The PDK used here is ASAP7 with modified .lib files: the timing, capacitance and power values were changed, while the .lef, .gds and wire RC files are unchanged. All results below are for the modified .lib, and differ from what the original PDK gives.

**src/rtl/mult_pkg.sv**
```systemverilog
// Shared types and constants for the radix-4 serial-parallel multiplier.
// Optional build macro: MULT_EARLY_TERM_EN (early completion when the
// remaining multiplier bits are all zero).
package mult_pkg;

    // Default operand width; must be even and >= 4.
    localparam int DEF_DATA_WIDTH = 32;

    typedef enum logic [1:0] {
        IDLE = 2'd0,
        BUSY = 2'd1,
        DONE = 2'd2
    } state_t;

    // Number of radix-4 steps for a given operand width.
    function automatic int steps_f(input int w);
        return w / 2;
    endfunction

    // Step counter width for a given operand width (at least one bit).
    function automatic int cnt_w_f(input int w);
        return (w / 2 > 1) ? $clog2(w / 2) : 1;
    endfunction

    localparam int DEF_STEPS = steps_f(DEF_DATA_WIDTH);
    localparam int DEF_CNT_W = cnt_w_f(DEF_DATA_WIDTH);

endpackage

```
**src/rtl/mult_r4_step.sv**
```systemverilog
// One radix-4 shift-add step: selects 0/A/2A/3A by the 2-bit digit, shifts
// it into position 2k and adds it to the running accumulator.
module mult_r4_step
    import mult_pkg::*;
#(
    parameter int DATA_WIDTH = DEF_DATA_WIDTH,
    parameter int CNT_W      = DEF_CNT_W
) (
    input  logic [DATA_WIDTH-1:0]   a,
    input  logic [DATA_WIDTH+1:0]   a3,
    input  logic [1:0]              d,
    input  logic [2*DATA_WIDTH-1:0] acc,
    input  logic [CNT_W-1:0]        k,
    output logic [2*DATA_WIDTH-1:0] acc_next
);

    logic [DATA_WIDTH+1:0]   pp;
    logic [2*DATA_WIDTH-1:0] pp_ext;
    logic [CNT_W:0]          shamt;

    // Partial product selected by the current multiplier digit.
    always_comb begin
        pp = '0;
        case (d)
            2'd0:    pp = '0;
            2'd1:    pp = {2'b00, a};
            2'd2:    pp = {1'b0, a, 1'b0};
            default: pp = a3;
        endcase
    end

    assign pp_ext   = {{(DATA_WIDTH-2){1'b0}}, pp};
    assign shamt    = {k, 1'b0};
    // The full product fits in 2*DATA_WIDTH bits, so the sum never wraps.
    assign acc_next = acc + (pp_ext << shamt);

endmodule

```
**src/rtl/serial_parallel_mult.sv**
```systemverilog
// Unsigned DATA_WIDTH x DATA_WIDTH multiplier, multiplier consumed 2 bits
// per clock. Fixed latency of DATA_WIDTH/2 edges by default.
// Optional build macro: MULT_EARLY_TERM_EN -- finish as soon as the
// unconsumed multiplier bits are all zero (1 .. DATA_WIDTH/2 edges).
//
// Handshake: i_valid is a one-cycle operand strobe, taken only in IDLE or
// DONE (there is no ready; strobes while BUSY are dropped). o_valid is a
// level that rises on the completion edge and stays high, with o_c stable,
// until the edge that accepts the next operands.
module serial_parallel_mult
    import mult_pkg::*;
#(
    parameter int DATA_WIDTH = DEF_DATA_WIDTH
) (
    input  logic                    clk,
    input  logic                    rst,
    input  logic [DATA_WIDTH-1:0]   i_a,
    input  logic [DATA_WIDTH-1:0]   i_b,
    input  logic                    i_valid,
    output logic                    o_valid,
    output logic [2*DATA_WIDTH-1:0] o_c,
    output state_t                  dbg_state
);

    localparam int STEP_CNT = steps_f(DATA_WIDTH);
    localparam int CW       = cnt_w_f(DATA_WIDTH);

    state_t                  state_q;
    logic [DATA_WIDTH-1:0]   a_q;
    logic [DATA_WIDTH-1:0]   b_q;
    logic [DATA_WIDTH+1:0]   a3_q;
    logic [2*DATA_WIDTH-1:0] acc_q;
    logic [CW-1:0]           cnt_q;

    logic [1:0]              digit;
    logic [2*DATA_WIDTH-1:0] acc_next;
    logic                    last_step;

    assign digit = b_q[{cnt_q, 1'b0} +: 2];

    mult_r4_step #(
        .DATA_WIDTH (DATA_WIDTH),
        .CNT_W      (CW)
    ) u_step (
        .a        (a_q),
        .a3       (a3_q),
        .d        (digit),
        .acc      (acc_q),
        .k        (cnt_q),
        .acc_next (acc_next)
    );

`ifdef MULT_EARLY_TERM_EN
    logic [CW+1:0] rem_sh;
    logic          rem_zero;

    // Bits above the digit consumed this cycle; if none are set, this step is the last.
    assign rem_sh    = {1'b0, cnt_q, 1'b0} + (CW+2)'(2);
    assign rem_zero  = ((b_q >> rem_sh) == '0);
    assign last_step = (cnt_q == CW'(STEP_CNT-1)) || rem_zero;
`else
    assign last_step = (cnt_q == CW'(STEP_CNT-1));
`endif

    assign dbg_state = state_q;

    // Control FSM plus operand, accumulator, counter and result registers.
    always_ff @(posedge clk) begin
        if (rst) begin
            state_q <= IDLE;
            a_q     <= '0;
            b_q     <= '0;
            a3_q    <= '0;
            acc_q   <= '0;
            cnt_q   <= '0;
            o_c     <= '0;
            o_valid <= 1'b0;
        end else begin
            case (state_q)
                IDLE, DONE: begin
                    if (i_valid) begin
                        a_q     <= i_a;
                        b_q     <= i_b;
                        a3_q    <= {2'b00, i_a} + {1'b0, i_a, 1'b0};
                        acc_q   <= '0;
                        cnt_q   <= '0;
                        o_valid <= 1'b0;
                        state_q <= BUSY;
                    end
                end
                BUSY: begin
                    acc_q <= acc_next;
                    cnt_q <= cnt_q + CW'(1);
                    if (last_step) begin
                        o_c     <= acc_next;
                        o_valid <= 1'b1;
                        state_q <= DONE;
                    end
                end
                default: state_q <= IDLE;
            endcase
        end
    end

endmodule

```
**config.mk**
```make
export PLATFORM = asap7
export DESIGN_NAME = serial_parallel_mult
export DESIGN_NICKNAME = d
export VERILOG_FILES = /design/src/rtl/mult_pkg.sv /design/src/rtl/mult_r4_step.sv /design/src/rtl/serial_parallel_mult.sv
export SDC_FILE = /design/constraint.sdc
export NUM_CORES = 1
export LEC_CHECK = 0
export BC_NLDM_LIB_FILES = /design/modified/asap7sc7p5t_AO_RVT_FF_nldm_211120.lib /design/modified/asap7sc7p5t_INVBUF_RVT_FF_nldm_220122.lib /design/modified/asap7sc7p5t_OA_RVT_FF_nldm_211120.lib /design/modified/asap7sc7p5t_SIMPLE_RVT_FF_nldm_211120.lib /design/modified/asap7sc7p5t_SEQ_RVT_FF_nldm_220123.lib
export BUFFER_PORTS_ARGS = -buffer_cell BUFx4_ASAP7_75t_R
export CELL_PAD_IN_SITES_DETAIL_PLACEMENT = 0
export CELL_PAD_IN_SITES_GLOBAL_PLACEMENT = 2
export CORE_MARGIN = 1
export CORE_UTILIZATION = 38
export CORNER = BC
export DETAILED_ROUTE_END_ITERATION = 8
export PLACE_DENSITY = 0.83
export SETUP_SLACK_MARGIN = 15.0
export SLEW_MARGIN = 10
export SYNTH_ARGS = -nofsm -noshare
export SYNTH_HDL_FRONTEND = slang
export SYNTH_HIERARCHICAL = 1
export SYNTH_MINIMUM_KEEP_SIZE = 0
export SYNTH_SLANG_ARGS = --single-unit
export TNS_END_PERCENT = 30
```
**constraint.sdc**
```tcl
# times in ps, capacitances in fF
create_clock -name clk -period 950 [get_ports clk]
set_clock_uncertainty 10 [all_clocks]
set_input_delay 95 -clock clk [delete_from_list [all_inputs] [get_ports clk]]
set_output_delay 95 -clock clk [all_outputs]
set_load 1 [all_outputs]
```
**asap7_excerpts/config.mk**
```make
# From asap7/config.mk (excerpt)
# The design's config.mk overrides what is set with ?=.
export DONT_USE_CELLS          = *x1p*_ASAP7* *xp*_ASAP7*
export DONT_USE_CELLS          += SDF* ICG*
export MIN_ROUTING_LAYER       ?= M2
export MIN_CLK_ROUTING_LAYER   ?= M4
export MAX_ROUTING_LAYER       ?= M7
```
**asap7_excerpts/tech.lef**
```lef
# From asap7/lef/asap7_tech_1x_201209.lef (excerpt)
LAYER M2
  TYPE ROUTING ;
  DIRECTION HORIZONTAL ;
  WIDTH 0.018 ;
  PITCH 0.045 0.036 ;
END M2
LAYER M3
  TYPE ROUTING ;
  DIRECTION VERTICAL ;
  PITCH 0.036 ;
  WIDTH 0.018 ;
END M3
LAYER M4
  TYPE ROUTING ;
  DIRECTION HORIZONTAL ;
  PITCH 0.048 ;
  WIDTH 0.024 ;
END M4
LAYER M5
  TYPE ROUTING ;
  DIRECTION VERTICAL ;
  PITCH 0.048 ;
  WIDTH 0.024 ;
END M5
LAYER M6
  TYPE ROUTING ;
  DIRECTION HORIZONTAL ;
  PITCH 0.064 ;
  WIDTH 0.032 ;
END M6
LAYER M7
  TYPE ROUTING ;
  DIRECTION VERTICAL ;
  PITCH 0.064 ;
  WIDTH 0.032 ;
  TYPE ROUTING ;
  DIRECTION VERTICAL ;
END M7
# From asap7/lef/asap7sc7p5t_28_R_1x_220121a.lef (excerpt)
SITE asap7sc7p5t
  CLASS CORE ;
  SIZE 0.054 BY 0.270 ;
END asap7sc7p5t
```
**asap7_excerpts/setRC.tcl**
```tcl
# From asap7/setRC.tcl (excerpt)
# kohm/um and fF/um, for estimates until the routed wires are extracted.
set_layer_rc -layer M2 -resistance 4.62311E-02 -capacitance 1.84542E-01
set_layer_rc -layer M3 -resistance 3.63251E-02 -capacitance 1.53955E-01
set_layer_rc -layer M4 -resistance 2.03083E-02 -capacitance 1.89434E-01
set_layer_rc -layer M5 -resistance 1.93005E-02 -capacitance 1.71593E-01
set_layer_rc -layer M6 -resistance 1.18619E-02 -capacitance 1.76146E-01
set_layer_rc -layer M7 -resistance 1.25311E-02 -capacitance 1.47030E-01
set_wire_rc -signal -resistance 3.23151E-02 -capacitance 1.73323E-01
set_wire_rc -clock -resistance 5.13971E-02 -capacitance 1.44549E-01
```
**asap7_excerpts/modified/cells.lib**
```liberty
/* modified .lib (not the original values) */
/* Excerpt of the modified library that the flow read. Cells: for some kinds of gate, the type with
   the most total area after synthesis (run 1). Some cells of the worst setup path after synthesis
   (run 1) are included. Some of that path's arcs have their delay table, with only the index points
   near the path's slews and loads. Further tables are examples, with their first few index points
   only. Units and nominal conditions, the same in each file, are given once. Other cells,
   attributes and tables are omitted. */
/* /design/modified/asap7sc7p5t_AO_RVT_FF_nldm_211120.lib (modified) */
library (asap7sc7p5t_AO_RVT_FF_nldm_211120) {
  delay_model : table_lookup;
  capacitive_load_unit (1,ff);
  leakage_power_unit : "1pW";
  time_unit : "1ps";
  voltage_unit : "1V";
  nom_voltage : 0.77;
  lu_table_template (delay_template_7x7_x1) {
    variable_1 : input_net_transition;
    variable_2 : total_output_net_capacitance;
  }
  power_lut_template (power_template_7x7_x1) {
    variable_1 : input_transition_time;
    variable_2 : total_output_net_capacitance;
  }
  cell (AO21x1_ASAP7_75t_R) {
    area : 0.08748;
    leakage_power () {
      value : 56.5904;
    }
    pin (Y) {
      direction : output;
      function : "(A1 * A2) + (B)";
      timing () {
        related_pin : "A2";
        timing_sense : positive_unate;
        timing_type : combinational;
        cell_fall (delay_template_7x7_x1) {
          index_1 ("5, 10, 20");
          index_2 ("0.72, 1.44");
          values ( \
            "11.222, 13.0236", \
            "12.3627, 14.1574", \
            "14.5174, 16.3373" \
          );
        }
      }
      internal_power () {
        related_pin : "B";
        when : "(!A1 * !A2)";
        rise_power (power_template_7x7_x1) {
          index_1 ("5, 10");
          index_2 ("0.72, 1.44");
          values ( \
            "0.149476, 0.156508", \
            "0.142298, 0.148085" \
          );
        }
      }
    }
    pin (A1) {
      direction : input;
      capacitance : 0.496006;
      rise_capacitance : 0.496006;
      fall_capacitance : 0.489278;
    }
    pin (A2) {
      direction : input;
      capacitance : 0.507338;
      rise_capacitance : 0.507338;
      fall_capacitance : 0.507201;
    }
    pin (B) {
      direction : input;
      capacitance : 0.50757;
      rise_capacitance : 0.501454;
      fall_capacitance : 0.50757;
    }
  }
}
/* /design/modified/asap7sc7p5t_INVBUF_RVT_FF_nldm_220122.lib (modified) */
library (asap7sc7p5t_INVBUF_RVT_FF_nldm_211120) {
  lu_table_template (delay_template_7x7_x1) {
    variable_1 : input_net_transition;
    variable_2 : total_output_net_capacitance;
  }
  cell (BUFx2_ASAP7_75t_R) {
    area : 0.0729;
    leakage_power () {
      value : 65.2339;
    }
    pin (Y) {
      direction : output;
      function : "A";
      timing () {
        related_pin : "A";
        timing_sense : positive_unate;
        timing_type : combinational;
        cell_fall (delay_template_7x7_x1) {
          index_1 ("5, 10, 20");
          index_2 ("2.88, 5.76, 11.52, 23.04");
          values ( \
            "9.20724, 11.4584, 15.5542, 23.4948", \
            "10.1746, 12.4085, 16.503, 24.4524", \
            "12.0238, 14.2593, 18.3289, 26.274" \
          );
        }
      }
    }
    pin (A) {
      direction : input;
      capacitance : 0.398159;
      rise_capacitance : 0.398159;
      fall_capacitance : 0.397927;
    }
  }
  cell (INVx1_ASAP7_75t_R) {
    area : 0.04374;
    leakage_power () {
      value : 11.7418;
    }
    pin (Y) {
      direction : output;
      function : "!A";
      timing () {
        related_pin : "A";
        timing_sense : negative_unate;
        timing_type : combinational;
        cell_rise (delay_template_7x7_x1) {
          index_1 ("5, 10, 20");
          index_2 ("0.72, 1.44");
          values ( \
            "4.01549, 5.54232", \
            "5.15819, 6.84248", \
            "6.77535, 9.01259" \
          );
        }
      }
    }
    pin (A) {
      direction : input;
      capacitance : 0.50595;
      rise_capacitance : 0.505922;
      fall_capacitance : 0.50595;
    }
  }
}
/* /design/modified/asap7sc7p5t_OA_RVT_FF_nldm_211120.lib (modified) */
library (asap7sc7p5t_OA_RVT_FF_nldm_211120) {
  lu_table_template (delay_template_7x7_x1) {
    variable_1 : input_net_transition;
    variable_2 : total_output_net_capacitance;
  }
  power_lut_template (power_template_7x7_x1) {
    variable_1 : input_transition_time;
    variable_2 : total_output_net_capacitance;
  }
  cell (OA211x2_ASAP7_75t_R) {
    area : 0.11664;
    leakage_power () {
      value : 45.0467;
    }
    pin (Y) {
      direction : output;
      function : "(A1 * B * C) + (A2 * B * C)";
      timing () {
        related_pin : "A1";
        timing_sense : positive_unate;
        timing_type : combinational;
        cell_fall (delay_template_7x7_x1) {
          index_1 ("5, 10");
          index_2 ("1.44, 2.88");
          values ( \
            "16.3113, 18.3437", \
            "17.0689, 19.1112" \
          );
        }
      }
      internal_power () {
        related_pin : "C";
        when : "(!A1 * A2 * B)";
        rise_power (power_template_7x7_x1) {
          index_1 ("5, 10");
          index_2 ("1.44, 2.88");
          values ( \
            "0.266058, 0.273013", \
            "0.263591, 0.270311" \
          );
        }
      }
    }
    pin (A1) {
      direction : input;
      capacitance : 0.395051;
      rise_capacitance : 0.391746;
      fall_capacitance : 0.395051;
    }
    pin (A2) {
      direction : input;
      capacitance : 0.416406;
      rise_capacitance : 0.416149;
      fall_capacitance : 0.416406;
    }
    pin (B) {
      direction : input;
      capacitance : 0.319022;
      rise_capacitance : 0.319022;
      fall_capacitance : 0.314112;
    }
    pin (C) {
      direction : input;
      capacitance : 0.326501;
      rise_capacitance : 0.326501;
      fall_capacitance : 0.320574;
    }
  }
}
/* /design/modified/asap7sc7p5t_SIMPLE_RVT_FF_nldm_211120.lib (modified) */
library (asap7sc7p5t_SIMPLE_RVT_FF_nldm_250407) {
  lu_table_template (delay_template_7x7) {
    variable_1 : input_net_transition;
    variable_2 : total_output_net_capacitance;
  }
  cell (AND2x2_ASAP7_75t_R) {
    area : 0.08748;
    cell_leakage_power : 38.3836;
    leakage_power () {
      value : 38.3836;
    }
    pin (Y) {
      direction : output;
      function : "(A * B)";
    }
    pin (A) {
      direction : input;
      capacitance : 0.458077;
      rise_capacitance : 0.458077;
      fall_capacitance : 0.448931;
    }
    pin (B) {
      direction : input;
      capacitance : 0.467379;
      rise_capacitance : 0.466673;
      fall_capacitance : 0.467379;
    }
  }
  cell (AND3x1_ASAP7_75t_R) {
    area : 0.08748;
    pin (Y) {
      direction : output;
      function : "(A * B * C)";
      timing () {
        related_pin : "A";
        timing_sense : positive_unate;
        timing_type : combinational;
        cell_rise (delay_template_7x7) {
          index_1 ("5, 10");
          index_2 ("0.72, 1.44");
          values ( \
            "12.8275, 14.9123", \
            "13.8502, 15.9234" \
          );
        }
      }
    }
    pin (A) {
      direction : input;
      capacitance : 0.529191;
      rise_capacitance : 0.528462;
      fall_capacitance : 0.529191;
    }
    pin (B) {
      direction : input;
      capacitance : 0.496082;
      rise_capacitance : 0.496082;
      fall_capacitance : 0.487034;
    }
    pin (C) {
      direction : input;
      capacitance : 0.522788;
      rise_capacitance : 0.522788;
      fall_capacitance : 0.513117;
    }
  }
  cell (MAJx2_ASAP7_75t_R) {
    area : 0.13122;
    cell_leakage_power : 62.22;
    leakage_power () {
      value : 62.22;
    }
    pin (Y) {
      direction : output;
      function : "(A * B) + (A * C) + (B * C)";
      timing () {
        related_pin : "A";
        timing_sense : positive_unate;
        timing_type : combinational;
        cell_rise (delay_template_7x7) {
          index_1 ("5, 10, 20");
          index_2 ("1.44, 2.88, 5.76");
          values ( \
            "14.2339, 16.4361, 20.2034", \
            "15.471, 17.6698, 21.4279", \
            "17.9182, 20.1104, 23.8598" \
          );
        }
      }
    }
    pin (A) {
      direction : input;
      capacitance : 0.574277;
      rise_capacitance : 0.574277;
      fall_capacitance : 0.574011;
    }
    pin (B) {
      direction : input;
      capacitance : 1.08811;
      rise_capacitance : 1.0785;
      fall_capacitance : 1.08811;
    }
    pin (C) {
      direction : input;
      capacitance : 0.937042;
      rise_capacitance : 0.934824;
      fall_capacitance : 0.937042;
    }
  }
  cell (NAND2x1_ASAP7_75t_R) {
    area : 0.08748;
    cell_leakage_power : 28.4789;
    leakage_power () {
      value : 28.4789;
    }
    pin (Y) {
      direction : output;
      function : "(!A) + (!B)";
      timing () {
        related_pin : "A";
        timing_sense : negative_unate;
        timing_type : combinational;
        cell_rise (delay_template_7x7) {
          index_1 ("5, 10");
          index_2 ("0.72, 1.44");
          values ( \
            "6.9019, 8.68391", \
            "8.36064, 10.1533" \
          );
        }
      }
    }
    pin (A) {
      direction : input;
      capacitance : 0.830815;
      rise_capacitance : 0.830815;
      fall_capacitance : 0.804889;
    }
    pin (B) {
      direction : input;
      capacitance : 0.832023;
      rise_capacitance : 0.830784;
      fall_capacitance : 0.832023;
    }
  }
  cell (NOR2x1_ASAP7_75t_R) {
    area : 0.08748;
    cell_leakage_power : 28.8999;
    leakage_power () {
      value : 28.8999;
    }
    pin (Y) {
      direction : output;
      function : "(!A * !B)";
      timing () {
        related_pin : "A";
        timing_sense : negative_unate;
        timing_type : combinational;
        cell_rise (delay_template_7x7) {
          index_1 ("5, 10");
          index_2 ("0.72, 1.44, 2.88");
          values ( \
            "5.90341, 7.54702, 10.7617", \
            "6.96379, 8.65986, 11.8906" \
          );
        }
      }
    }
    pin (A) {
      direction : input;
      capacitance : 0.729925;
      rise_capacitance : 0.705343;
      fall_capacitance : 0.729925;
    }
    pin (B) {
      direction : input;
      capacitance : 0.739807;
      rise_capacitance : 0.739807;
      fall_capacitance : 0.738494;
    }
  }
  cell (OR2x2_ASAP7_75t_R) {
    area : 0.08748;
    cell_leakage_power : 51.2635;
    leakage_power () {
      value : 51.2635;
    }
    pin (Y) {
      direction : output;
      function : "(A) + (B)";
    }
    pin (A) {
      direction : input;
      capacitance : 0.499484;
      rise_capacitance : 0.488515;
      fall_capacitance : 0.499484;
    }
    pin (B) {
      direction : input;
      capacitance : 0.497677;
      rise_capacitance : 0.497677;
      fall_capacitance : 0.49718;
    }
  }
  cell (OR3x1_ASAP7_75t_R) {
    area : 0.08748;
    pin (Y) {
      direction : output;
      function : "(A) + (B) + (C)";
      timing () {
        related_pin : "C";
        timing_sense : positive_unate;
        timing_type : combinational;
        cell_fall (delay_template_7x7) {
          index_1 ("5, 10");
          index_2 ("2.88, 5.76");
          values ( \
            "21.2596, 27.1645", \
            "21.9654, 27.8746" \
          );
        }
      }
    }
    pin (A) {
      direction : input;
      capacitance : 0.568715;
      rise_capacitance : 0.568715;
      fall_capacitance : 0.567646;
    }
    pin (B) {
      direction : input;
      capacitance : 0.533473;
      rise_capacitance : 0.52327;
      fall_capacitance : 0.533473;
    }
    pin (C) {
      direction : input;
      capacitance : 0.562253;
      rise_capacitance : 0.550852;
      fall_capacitance : 0.562253;
    }
  }
  cell (XOR2x2_ASAP7_75t_R) {
    area : 0.16038;
    cell_leakage_power : 70.974;
    leakage_power () {
      value : 70.974;
    }
    pin (Y) {
      direction : output;
      function : "(A * !B) + (!A * B)";
      timing () {
        related_pin : "B";
        timing_sense : non_unate;
        timing_type : combinational;
        cell_rise (delay_template_7x7) {
          index_1 ("5, 10, 20, 40");
          index_2 ("1.44, 2.88, 5.76");
          values ( \
            "19.7177, 21.8908, 25.6096", \
            "21.0754, 23.2548, 26.9641", \
            "23.5324, 25.7098, 29.4211", \
            "27.2083, 29.376, 33.0825" \
          );
        }
      }
    }
    pin (A) {
      direction : input;
      capacitance : 0.647287;
      rise_capacitance : 0.597167;
      fall_capacitance : 0.647287;
    }
    pin (B) {
      direction : input;
      capacitance : 0.703131;
      rise_capacitance : 0.703131;
      fall_capacitance : 0.69888;
    }
  }
}
/* /design/modified/asap7sc7p5t_SEQ_RVT_FF_nldm_220123.lib (modified) */
library (asap7sc7p5t_SEQ_RVT_FF_nldm_220123) {
  lu_table_template (delay_template_7x7) {
    variable_1 : input_net_transition;
    variable_2 : total_output_net_capacitance;
  }
  power_lut_template (passive_power_template_7x1) {
    variable_1 : input_transition_time;
  }
  cell (DFFHQNx1_ASAP7_75t_R) {
    area : 0.2916;
    leakage_power () {
      value : 93.4328;
    }
    pin (QN) {
      direction : output;
      function : "IQN";
      timing () {
        related_pin : "CLK";
        timing_sense : non_unate;
        timing_type : rising_edge;
        cell_fall (delay_template_7x7) {
          index_1 ("5, 10");
          index_2 ("0.72, 1.44, 2.88");
          values ( \
            "17.3993, 19.3261, 22.4454", \
            "18.2228, 20.1512, 23.2713" \
          );
        }
      }
    }
    pin (CLK) {
      direction : input;
      capacitance : 0.375847;
      rise_capacitance : 0.372563;
      fall_capacitance : 0.375847;
      internal_power () {
        when : "(!D * !QN)";
        fall_power (passive_power_template_7x1) {
          index_1 ("5, 10");
          values ( \
            "0.948919, 0.94126" \
          );
        }
      }
    }
    pin (D) {
      direction : input;
      capacitance : 0.447372;
      rise_capacitance : 0.447372;
      fall_capacitance : 0.445864;
    }
    ff (IQN,IQNN) {
      clocked_on : "CLK";
      next_state : "!D";
    }
  }
}
```
(results with the modified .lib)
* Yosys cells after proc, flatten, opt, wreduce, memory -nomap -nowiden
Cells that the tools add are included.
Cells by class: add/sub/neg operators 3, equal/unequal tests 7, shifts and indexed selects 2, muxes and demuxes 11, reduce and logical (&&, ||, !) cells 9
Operators by type and width (number):
- $pmux W64 S2 | 1
- $pmux W34 S3 | 1
- $add A64 B64 Y64 | 1
- $mux W64 | 1
- $shl A34 B5 Y64 | 1
- $add A32 B33 Y34 | 1
- $shiftx A32 B6 Y2 | 1
- $pmux W4 S2 | 1
- $reduce_and A2 Y1 | 4
- $add A4 B1 Y4 const B | 1
- $eq A2 B1 Y1 const B | 2
- $eq A2 B2 Y1 const B | 2
- $eq A4 B4 Y1 const B | 1
- $logic_not A2 Y1 | 2
- $mux W2 | 2
- $mux W4 | 1
- $ne A2 B2 Y1 const B | 2
- $pmux W2 S2 | 1
- $reduce_and A3 Y1 | 1
- $mux W1 | 2
- $pmux W1 S2 | 1
- $reduce_bool A2 Y1 | 1
- $reduce_or A2 Y1 | 1
Storage, ports and cells: flip-flop bits (word level) 233, bits of input ports 67

* Logic depth before layout (Yosys ltp)
Gate-level depths: netlist (run 1).
word-level depth 6, depth in mapped cells 27, depth with buffers taken out 22

* Cells and area by module
Netlist (run 1), hierarchy kept.
Modules (own cells, without submodules):
- serial_parallel_mult | instances 1, cells each 1663, area each 193.433 um2, seq. area each 67.651 um2
- mult_r4_step | instances 1, cells each 1339, area each 150.203 um2, seq. area each 0.000 um2

* Worst setup path after synthesis (run 1)
No wires, ideal clock.
path type register to register, start point reg cnt_q[0], end point reg acc_q[44], arrival time 382.5 ps, required time 932.0 ps, path slack 549.5 ps, cell stages (with the launch flop) 26, path buffers 6, period minus slack after synthesis 400.5 ps, cell sequence DFFHQNx1 > BUFx2 > BUFx2 > BUFx2 > OA211x2 > OA21x2 > AO21x1 > AO21x1 > BUFx6f > BUFx6f > BUFx6f > AND2x4 > AO21x1 > AO221x1 > AO33x2 > OA21x2 > OR3x1 > XOR2x2 > AND4x1 > AND2x2 > AND3x1 > AO221x1 > AO21x1 > XOR2x2 > AO21x1 > AND2x2
On the way: cells in the longest elaborated chain, start to end 6, elaborated cells between the ends (all ways) 8
Ends and longest elaborated chain:
- from (decl) | RTL line serial_parallel_mult.sv:33 | logic [CW-1:0] cnt_q;
- from (signal assigned) | RTL line serial_parallel_mult.sv:93 | cnt_q <= cnt_q + CW'(1);
- $shiftx A32 B6 Y2 * | RTL line serial_parallel_mult.sv:39 | assign digit = b_q[{cnt_q, 1'b0} +: 2];
- named net digit[0] | RTL line serial_parallel_mult.sv:35 | logic [1:0] digit;
- $eq A2 B2 Y1, or another cell as far along | RTL line mult_r4_step.sv:24 | case (d)
- $pmux W34 S3 * | RTL line mult_r4_step.sv:24
- $shl A34 B5 Y64 * | RTL line mult_r4_step.sv:35 | assign acc_next = acc + (pp_ext << shamt);
- $add A64 B64 Y64 * | RTL line mult_r4_step.sv:35
- named net acc_next[44] | RTL line serial_parallel_mult.sv:36 | logic [2*DATA_WIDTH-1:0] acc_next;
- $pmux W64 S2 * | RTL line serial_parallel_mult.sv:79 | case (state_q)
- to (signal assigned) | RTL line serial_parallel_mult.sv:92 | acc_q <= acc_next;
- to (decl) | RTL line serial_parallel_mult.sv:32 | logic [2*DATA_WIDTH-1:0] acc_q;
The timed path passes the listed nets; every way through them passes the cells marked *. A chain may end at the register's enable or synchronous reset.

* Worst setup path in the final report (run 1)
start point reg cnt_q[1], end point reg acc_q[56]
The elaborated chain is that of the path after synthesis.

* Use of the excerpt's cells after synthesis (run 1)
Cells by type:
- DFFHQNx1 | number 232, area 67.651 um2
- AO21x1 | number 287, area 25.107 um2
- OA211x2 | number 205, area 23.911 um2
- BUFx2 | number 318, area 23.182 um2
- AND2x2 | number 236, area 20.645 um2
- NAND2x1 | number 199, area 17.409 um2
- INVx1 | number 279, area 12.203 um2
- XOR2x2 | number 75, area 12.028 um2
- AND3x1 | number 127, area 11.110 um2
- NOR2x1 | number 102, area 8.923 um2
- MAJx2 | number 52, area 6.823 um2
- OR2x2 | number 76, area 6.648 um2
- OR3x1 | number 72, area 6.299 um2
- types not in the excerpt (38) | number 742, area 101.696 um2
- total | number 3002, area 343.636 um2

* Cell delays on the worst setup path before layout (run 1)
No wires, ideal clock.
Launch: path type register to register, clock arrival at the launching flip-flop 0.0 ps
Arcs:
- DFFHQNx1 | timing arc CLK -> QN, transitions rise -> fall, input slew 0.0 ps, output load 0.40 fF, arc delay 15.7 ps, arrival at the output 15.7 ps
- BUFx2 | timing arc A -> Y, transitions fall -> fall, input slew 5.9 ps, output load 6.96 fF, arc delay 12.5 ps, arrival at the output 28.2 ps
- BUFx2 | timing arc A -> Y, transitions fall -> fall, input slew 11.9 ps, output load 6.82 fF, arc delay 13.5 ps, arrival at the output 41.7 ps
- BUFx2 | timing arc A -> Y, transitions fall -> fall, input slew 11.7 ps, output load 4.60 fF, arc delay 11.8 ps, arrival at the output 53.5 ps
- OA211x2 | timing arc A1 -> Y, transitions fall -> fall, input slew 8.6 ps, output load 0.47 fF, arc delay 15.5 ps, arrival at the output 69.0 ps
- OA21x2 | timing arc A2 -> Y, transitions fall -> fall, input slew 6.4 ps, output load 0.51 fF, arc delay 11.5 ps, arrival at the output 80.5 ps
- AO21x1 | timing arc B -> Y, transitions fall -> fall, input slew 4.2 ps, output load 0.51 fF, arc delay 11.8 ps, arrival at the output 92.2 ps
- AO21x1 | timing arc A2 -> Y, transitions fall -> fall, input slew 5.1 ps, output load 0.92 fF, arc delay 11.7 ps, arrival at the output 104.0 ps
- BUFx6f | timing arc A -> Y, transitions fall -> fall, input slew 6.8 ps, output load 5.00 fF, arc delay 8.0 ps, arrival at the output 111.9 ps
- BUFx6f | timing arc A -> Y, transitions fall -> fall, input slew 4.5 ps, output load 4.96 fF, arc delay 7.5 ps, arrival at the output 119.4 ps
- BUFx6f | timing arc A -> Y, transitions fall -> fall, input slew 4.5 ps, output load 4.94 fF, arc delay 7.5 ps, arrival at the output 126.9 ps
- AND2x4 | timing arc A -> Y, transitions fall -> fall, input slew 4.5 ps, output load 0.51 fF, arc delay 9.8 ps, arrival at the output 136.7 ps
- (+2 left out)
- AO33x2 | timing arc B2 -> Y, transitions fall -> fall, input slew 17.0 ps, output load 2.26 fF, arc delay 27.7 ps, arrival at the output 199.4 ps
- OA21x2 | timing arc A1 -> Y, transitions fall -> fall, input slew 11.1 ps, output load 0.56 fF, arc delay 12.2 ps, arrival at the output 211.6 ps
- OR3x1 | timing arc C -> Y, transitions fall -> fall, input slew 4.3 ps, output load 4.66 fF, arc delay 24.8 ps, arrival at the output 236.4 ps
- XOR2x2 | timing arc B -> Y, transitions fall -> rise, input slew 21.8 ps, output load 3.66 fF, arc delay 27.1 ps, arrival at the output 263.5 ps
- AND4x1 | timing arc C -> Y, transitions rise -> rise, input slew 12.9 ps, output load 1.99 fF, arc delay 21.7 ps, arrival at the output 285.2 ps
- AND2x2 | timing arc B -> Y, transitions rise -> rise, input slew 14.3 ps, output load 1.76 fF, arc delay 14.2 ps, arrival at the output 299.4 ps
- AND3x1 | timing arc A -> Y, transitions rise -> rise, input slew 7.6 ps, output load 0.43 fF, arc delay 12.5 ps, arrival at the output 311.9 ps
- AO221x1 | timing arc B2 -> Y, transitions rise -> rise, input slew 6.1 ps, output load 2.43 fF, arc delay 18.8 ps, arrival at the output 330.7 ps
- AO21x1 | timing arc A2 -> Y, transitions rise -> rise, input slew 16.1 ps, output load 0.70 fF, arc delay 12.5 ps, arrival at the output 343.2 ps
- XOR2x2 | timing arc B -> Y, transitions rise -> rise, input slew 6.6 ps, output load 0.89 fF, arc delay 19.3 ps, arrival at the output 362.5 ps
- AO21x1 | timing arc A1 -> Y, transitions rise -> rise, input slew 6.2 ps, output load 0.47 fF, arc delay 9.7 ps, arrival at the output 372.2 ps
- AND2x2 | timing arc B -> Y, transitions rise -> rise, input slew 5.3 ps, output load 0.45 fF, arc delay 10.3 ps, arrival at the output 382.5 ps
End of the path: arrival time 382.5 ps, required time 932.0 ps, path slack 549.5 ps

(results with the modified .lib)
==> reports/qor.yml, run 1 <==
status: "finished clean"
gpl.final_weighted_congestion: 0.627
synth_compound_area_frac: 0.336
final_nets: 2889
yosysSeqAreaShare: 0.197
hold_viol: 0
drt_pre_antenna_iters: 5
synth_comb_area_leader: "compound AO/OA/AOI/OAI gates"
initial_utilization: 0.382
clockRootBuffer: "BUFx8"
cts_buffer_depth: 3
clkPwrFrac: 0.235
drt-initial-drc-count: 892
p_leak_nw: 132
required_ps: 971
p_comb_frac: 0.289
clk_latency_ps: 37
area_growth_syn_to_layout_pct: 0.989
wl_m2_um: 3640
die_area_mm2: 0.00103
swShare: 0.254
die_w_um: 32.1
route.m4.wl_um: 727
grt-ovfl-total: 0
drc: 0
grt_pass1_vias: 23500
synth_fp_nets: 3070
endpoint_kind: "flop"
port_buffers: 133
p_sw_w: 0.000280
grt_max_degree: 131
final.min_clock_period_ps: 576
cts.sinks: 232
drv_slew: 0
rows: 111
die_h_um: 32.1
clk_transition_reported_paths_ps: 6
boundaryPins: 134
dp_hpwl_um: 6710
p_per_area_mw_per_mm2: 3170
cp-start-kind: "flop"
p_int_w: 0.000820
syn_area_um2: 344
post_cts_resized: 0
cts_setup_buffers: 0
dpl_cell_area_um2: 340
ant_nets: 0
cts_buffers: 17
postRouteWirelength_um: 8570
path_class: "reg2reg"
synth_area_per_cell_um2: 0.114
postCtsHoldBufs: 0
fill_cells: 4526
grt_pass1_wl_um: 13000
rsz0062_at_grt: "no"
antenna-diode-count: 0
m3WireLength_um: 4000
utilization: 0.386
slew_headroom: 0.0933
syn_inst: 3002
synth-simple-area-share: 0.261
drive_gt1_frac: 0.404
vias: 26700
setup_violations: 0
post-route-period-util: 0.607
track_usage: 0.0957
tightest_slew_ps: 290
synth.distinct_cells: 51
pwr-share-seq: 0.477
ys_ff_latch: 232
fin_setup_tns_ps: 0
critPathArrivalTime_ps: 597
vias_per_cell: 8.60
hold_path_class: "reg2reg"
peakVddDrop_mv: 1.35
final_area_um2: 347
cts_tree: "done"
wl_per_cell_um: 2.76
synth_xor_area_frac: 0.0727
max_freq_mhz: 1740
yosys_warnings: 33
coreArea_um2: 900
cts_max_level: 1
crit_path_max_fanout: 68
maxCapViolations: 0
synth_fa_ha_area_frac: 0.0205
-- registers in the layout, indices dropped and copies added, names as in the netlist --
register / flops
a_q: 32
acc_q: 64
b_q: 32
o_c: 64
dbg_state: 2
a3_q: 33
cnt_q: 4
o_valid: 1
-- layout make-up --
cell class / instances / area, um2 / share of cell area
multi-input combinational: 2139 / 237 / 0.683
sequential: 232 / 67.7 / 0.195
timing repair buffer: 145 / 14.9 / 0.0430
inverter: 286 / 12.6 / 0.0364
tap: 278 / 8.11 / 0.0234
clock buffer: 20 / 5.37 / 0.0155
clock inverter: 7 / 1.34 / 0.00387
-- power groups by stage --
stage	Sequential [W]	Clock, W	Combinational, W
finish	0.000524	0.000258	0.000318
global route	0.000524	0.000274	0.000332
CTS	0.000525	0.000263	0.000315
detailed placement	0.000533	0	0.000315
global placement	0.000532	0	0.000313
floorplan	0.000530	0	0.000293
-- cell families (layout without fill, tap and decap cells) --
group,Yosys count,in the layout
buffers and inverters,631,458
AOI/OAI and AO/OA,954,954
adders and majority gates,53,53
xor gates and xnor gates,155,155
DFF,232,232
and+or+nand+nor,977,977
-- synthesized netlist by cell type (all sizes together) --
cell / number / share of area
OR4: 33 / 0.0098
OAI21: 17 / 0.0058
XOR2: 76 / 0.036
AO32: 20 / 0.0068
OA222: 2 / 0.0010
AO211: 12 / 0.0081
OR3: 75 / 0.019
OA33: 6 / 0.0025
AND2: 237 / 0.061
OR5: 17 / 0.0058
AOI22: 7 / 0.0030
OA31: 15 / 0.0095
AOI211: 10 / 0.0051
DFFHQN: 232 / 0.20
AOI21: 28 / 0.0095
MAJ: 52 / 0.020
AO221: 95 / 0.040
AOI221: 13 / 0.0077
XNOR2: 79 / 0.037
AND3: 127 / 0.032
INV: 286 / 0.037
FA: 1 / 0.00059
AO22: 31 / 0.012
OA22: 5 / 0.0021
OAI22: 1 / 0.00042
AO21: 287 / 0.073
AND5: 16 / 0.0054
BUF: 345 / 0.077
OA211: 205 / 0.070
NOR3: 9 / 0.0042
AO33: 20 / 0.0085
NAND2: 199 / 0.051
OA21: 132 / 0.039
AO222: 5 / 0.0025
NOR2: 102 / 0.026
AO31: 43 / 0.029
AND4: 77 / 0.023
OR2: 76 / 0.019
NAND3: 9 / 0.0042
-- layer usage --
| layer | vias to the layer above | share of wire | GRT usage |
|---|---|---|---|
| M3 | 1609 | 0.47 | 0.187 |
| M4 | 171 | 0.085 | 0.0171 |
| M6 | 0 | 0.00012 | 0 |
| M2 | 14700 | 0.43 | 0.244 |
| M7 | - | 0 | 0 |
| M5 | 2 | 0.023 | 0.0165 |
| M1 | 10200 | - | - |
-- worst paths after layout --
path | startpoint | endpoint | slack, ps | cells past startpoint
min reg2reg | a3_q[25] | a3_q[25] | 17 | 1
min | a3_q[25] | a3_q[25] | 17 | 1
max reg2reg | cnt_q[1] | acc_q[56] | 374 | 21
max | cnt_q[1] | acc_q[56] | 374 | 21
-- placed cells by master (no fill, tap or decap), types with 31 or more instances in the layout --
cell type and count:
OR4x1 32, OA21x2 132, INVx1 278, AO31x2 43
XOR2x2 75, AO21x1 287, OA211x2 205, AND4x1 77
NOR2x1 102, AO221x1 95, BUFx4 133, AO22x1 31
DFFHQNx1 232, OR2x2 76, MAJx2 52, OR3x1 71
AND2x2 236, XNOR2x2 71, NAND2x1 198, AND3x1 127
-- per-stage QoR --
stage | total power (W) | hold WS [ps] | worst slack, ps | std cells
after floorplan | 0.000823 | 12.5 | 549 | 3002
after global placement | 0.000845 | 16.3 | 379 | 3079
after detailed placement | 0.000847 | 16.5 | 369 | 3079
after CTS | 0.00110 | 16.6 | 367 | 3106
after global routing | 0.00113 | 18.5 | 343 | 3107
final | 0.00110 | 16.9 | 374 | 3107
-- critical path: stages, from the launching register on --
cell and delay (ps):
DFFHQNx1 29, INVx1 55, OA211x2 47, OR3x1 16, AND3x1 10, AO21x1 56, AND2x2 59, AO32x1 44
AND2x2 17, FAx1 15, INVx1 11, MAJx2 19, NAND2x1 8, AOI221x1 17, OA211x2 21, OA211x2 16
OR3x1 22, AO221x1 25, AND4x1 13, OR4x1 22, AO21x1 13, AND2x2 11
No activity file was read; power rests on OpenSTA's default activity.
==> run 2: changes to the inputs <==
==> constraint.sdc (replaced) <==
# times in ps, capacitances in fF
create_clock -name clk -period 544 [get_ports clk]
set_clock_uncertainty 10 [all_clocks]
set_input_delay 54.4 -clock clk [delete_from_list [all_inputs] [get_ports clk]]
set_output_delay 54.4 -clock clk [all_outputs]
set_load 1 [all_outputs]
(results with the modified .lib)
==> reports/qor.yml, run 2 (synthesis results as in run 1) <==
status: "finished clean"
initial_utilization: 0.382
final_nets: 2897
p_leak_nw: 132
drive_gt1_frac: 0.406
reg_top3: "acc_q: 64 flops, o_c: 64 flops, a3_q: 33 flops"
cts_setup_buffers: 0
rows: 111
cts_max_level: 1
clk_latency_ps: 38
seqCellArea_um2: 67.7
setup_violations: 0
ant_nets: 0
drc: 0
layout_commonest_cell: "AO21x1"
antenna-diode-count: 0
cts.sinks: 232
final.min_clock_period_ps: 486
rsz0062_at_grt: "no"
clockRootBuffer: "BUFx8"
die_w_um: 32.1
track_usage: 0.0959
postCtsHoldBufs: 0
grt_max_degree: 88
p_per_area_mw_per_mm2: 5550
slew_headroom: 0.408
post_cts_resized: 0
fill_cells: 4512
wl_per_cell_um: 2.77
gpl.final_weighted_congestion: 0.615
die_area_mm2: 0.00103
final_cell_mix: "AO21x1, INVx1, AND2x2, DFFHQNx1, OA211x2"
tightest_slew_ps: 189
cts_tree: "done"
grt_pass1_vias: 23400
cts_buffers: 17
critPathArrivalTime_ps: 508
crit_path_max_fanout: 39
boundaryPins: 134
drv_slew: 0
min_from: "a3_q[17]"
coreArea_um2: 900
cp-start-kind: "flop"
drt_pre_antenna_iters: 5
hold_path_class: "reg2reg"
dpl.cell_count: 3088
hold_viol: 0
peakVddDrop_mv: 2.17
required_ps: 566
dp_hpwl_um: 6800
vias_per_cell: 8.62
fin_cells: 3118
endpoint_kind: "flop"
path_class: "reg2reg"
area_growth_syn_to_layout_pct: 1.13
grt_pass1_wl_um: 13000
die_h_um: 32.1
clk_transition_reported_paths_ps: 7
vias: 26900
grt-ovfl-total: 0
max_freq_mhz: 2060
post-route-period-util: 0.893
crit_start: "cnt_q[0]"
cts_buffer_depth: 3
multi_input_area_um2: 237
maxCapViolations: 0
port_buffers: 133
power_w: 0.00193
reg2reg_from: "cnt_q[0]"
drt-initial-drc-count: 782
fin_setup_tns_ps: 0
postRouteWirelength_um: 8640
-- run 2: power breakdown --
part | internal (W) | switching [W]
Combinational | 0.000282 | 0.000273
Sequential | 0.000900 | 0.0000149
Clock | 0.000255 | 0.000204
-- run 2: critical path, stage by stage, from the launching register on --
cell and delay (ps):
DFFHQNx1 54, NAND2x1 8, OA211x2 20, OR3x1 16, AND3x1 10, AO21x1 28
AND2x2 34, BUFx3 17, AO22x1 27, OA211x2 21, OA211x2 17, AO221x1 26
XOR2x2 30, AND4x1 23, AND2x2 15, AND3x1 16, AO221x1 23, AOI211x1 14
OR4x1 23, AO21x1 13, AND2x2 11
-- run 2: area by class of cell --
class	instances	share of cell area
flip-flops and latches	232	0.195
inverters	286	0.0363
clock buffers	22	0.0159
well taps	278	0.0233
repair buffers	153	0.0443
clock inverters	8	0.00352
multi-input cells	2139	0.682
-- run 2: through the flow --
| stage | utilization | setup WS, ps | instance area, um2 | hold WS, ps |
|---|---|---|---|---|
| 2_1_floorplan | - | 143 | 344 | 12.5 |
| 5_1_grt | 0.386 | 49.8 | 348 | 18.7 |
| 3_5_place_dp | 0.379 | 70.5 | 341 | 16.3 |
| 6_report | 0.386 | 58.4 | 348 | 17.5 |
| 3_3_place_gp | 0.379 | 76.3 | 341 | 16.2 |
| 4_1_cts | 0.386 | 66.0 | 348 | 16.9 |
-- run 2: path summary, 6_finish.rpt --
kind               end  slack (ps)  depth (start not counted)
max          acc_q[56]          58                         20
min           a3_q[17]          18                          2
max reg2reg  acc_q[56]          58                         20
min reg2reg   a3_q[17]          18                          2
-- run 2: layer usage --
layer,up-vias,track usage,routed length (um)
M1,10300,-,-
M2,14700,0.245,3610
M3,1722,0.187,4030
M4,181,0.0170,796
M5,2,0.0166,199
M6,0,0,1
M7,-,0,0
==> run 3: changes to the inputs <==
--- a/config.mk
+++ b/config.mk
@@ -12,6 +12,7 @@
 export CORE_MARGIN = 1
 export CORE_UTILIZATION = 38
 export CORNER = BC
+export CTS_BUF_LIST = BUFx4_ASAP7_75t_R
 export DETAILED_ROUTE_END_ITERATION = 8
 export PLACE_DENSITY = 0.83
 export SETUP_SLACK_MARGIN = 15.0
(results with the modified .lib)
==> reports/qor.yml, run 3 (synthesis results as in run 1) <==
critPathSlowestCell: "DFFHQNx1"
vias: 27300
fill_cells: 4560
final_nets: 2929
utilization: 0.388
layout_commonest_cell: "AO21x1"
peakVddDrop_mv: 1.48
critPathArrivalTime_ps: 512
fin_setup_tns_ps: 0
fin_ws_ps: 58.1
multi_input_area_um2: 237
crit_family: "compound AO/OA/AOI/OAI gates"
post-route-period-util: 0.893
cts_tree: "done"
clk_latency_ps: 41
initial_utilization: 0.382
die_w_um: 32.1
final_cell_mix: "AO21x1, INVx1, AND2x2, DFFHQNx1, OA211x2"
max_freq_mhz: 2060
dp_hpwl_um: 6800
post_cts_resized: 0
port_buffers: 133
rrSetupSlack_ps: 58
wl_per_cell_um: 2.75
hold_path_class: "reg2reg"
reg_top3: "acc_q: 64 flops, o_c: 64 flops, a3_q: 33 flops"
cp-start-kind: "flop"
cts_buffer_depth: 3
endpoint_kind: "flop"
grt_max_degree: 88
cts.sinks: 232
final_area_um2: 349
fin_cells: 3172
clockRootBuffer: "BUFx4"
path_cells: "NAND2x1 > OA211x2 > OR3x1 > AND3x1 > AO21x1 > AND2x2 > BUFx3 > AO22x1 > OA211x2 > OA211x2 > AO221x1 > XOR2x2 > AND4x1 > AND2x2 > AND3x1 > AO221x1 > AOI211x1 > OR4x1 > AO21x1 > AND2x2"
area_growth_syn_to_layout_pct: 1.54
grt_pass1_wl_um: 13100
dp_slack_ps: 70.5
status: "finished clean"
cts_buffers: 49
p_per_area_mw_per_mm2: 5590
grt-ovfl-total: 0
cts_max_level: 2
seqCellArea_um2: 67.7
antenna-diode-count: 0
p_leak_nw: 132
rows: 111
setup_violations: 0
path_class: "reg2reg"
coreArea_um2: 900
vias_per_cell: 8.60
tightest_slew_ps: 190
track_usage: 0.0971
r2r_cells: 20
dpl_cell_area_um2: 341
postCtsHoldBufs: 0
maxCapViolations: 0
drv_slew: 0
drt-initial-drc-count: 788
die_h_um: 32.1
crit_path_max_fanout: 39
ant_nets: 0
worst-path-stages: 20
hold_depth: 2
crit_buf_inv: 1
drt_pre_antenna_iters: 5
drive_gt1_frac: 0.417
required_ps: 570
die_area_mm2: 0.00103
final.min_clock_period_ps: 486
cts_setup_buffers: 0
dpl.cell_count: 3088
grt_pass1_vias: 23700
rsz0062_at_grt: "no"
slew_headroom: 0.405
clk_transition_reported_paths_ps: 6
drc: 0
postRouteWirelength_um: 8720
gpl.final_weighted_congestion: 0.615
hold_viol: 0
boundaryPins: 134
slowest_delay_ps: 53
==> run 3: changes by cell type in the layout (fill, tap and decap cells not counted) <==
cell	delta
BUFx2	-2
BUFx16f	-14
INVx6	-2
CKINVDCx6p67	-1
INVx3	-2
INVx4	+2
INVx2	+14
BUFx4	+65
BUFx4f	-3
BUFx8	-3
==> run 3: worst register-to-register path, stage by stage, from the launching register on <==
cell and delay, ps:
DFFHQNx1 53, NAND2x1 15, OA211x2 20, OR3x1 16, AND3x1 10, AO21x1 27, AND2x2 35, BUFx3 22
AO22x1 35, OA211x2 22, OA211x2 17, AO221x1 27, XOR2x2 31, AND4x1 24, AND2x2 15, AND3x1 16
AO221x1 23, AOI211x1 16, OR4x1 23, AO21x1 13, AND2x2 11
==> run 3: area by class of cell <==
class	count	area share
clock inverters	19	0.00426
multi-input cells	2139	0.679
well taps	278	0.0232
flip-flops and latches	232	0.194
clock buffers	65	0.0190
repair buffers	153	0.0441
inverters	286	0.0362
==> run 3: power breakdown <==
part / total [W] / internal (W) / switching (W)
registers: 0.000915 / 0.000900 / 0.0000149
clock network: 0.000480 / 0.000264 / 0.000217
logic: 0.000556 / 0.000283 / 0.000273
==> run 3: metrics by stage <==
step	hold WS (ps)	power, W
after floorplan	12.5	0.00144
after global placement	16.2	0.00148
after detailed placement	16.3	0.00148
after CTS	16.8	0.00196
after global routing	16.7	0.00201
final	17.6	0.00195
==> run 3: worst paths after layout <==
kind	start	end
setup / recovery	cnt_q[0]	acc_q[56]
hold / removal	a3_q[17]	a3_q[17]
setup reg to reg	cnt_q[0]	acc_q[56]
hold reg to reg	a3_q[17]	a3_q[17]
==> run 3: metal layers <==
layer	track usage	vias to the layer above	routed length (um)
M1	-	10300	-
M2	0.246	15000	3670
M3	0.187	1740	4070
M4	0.0201	206	759
M5	0.0192	0	219
M6	0	0	0
M7	0	-	0
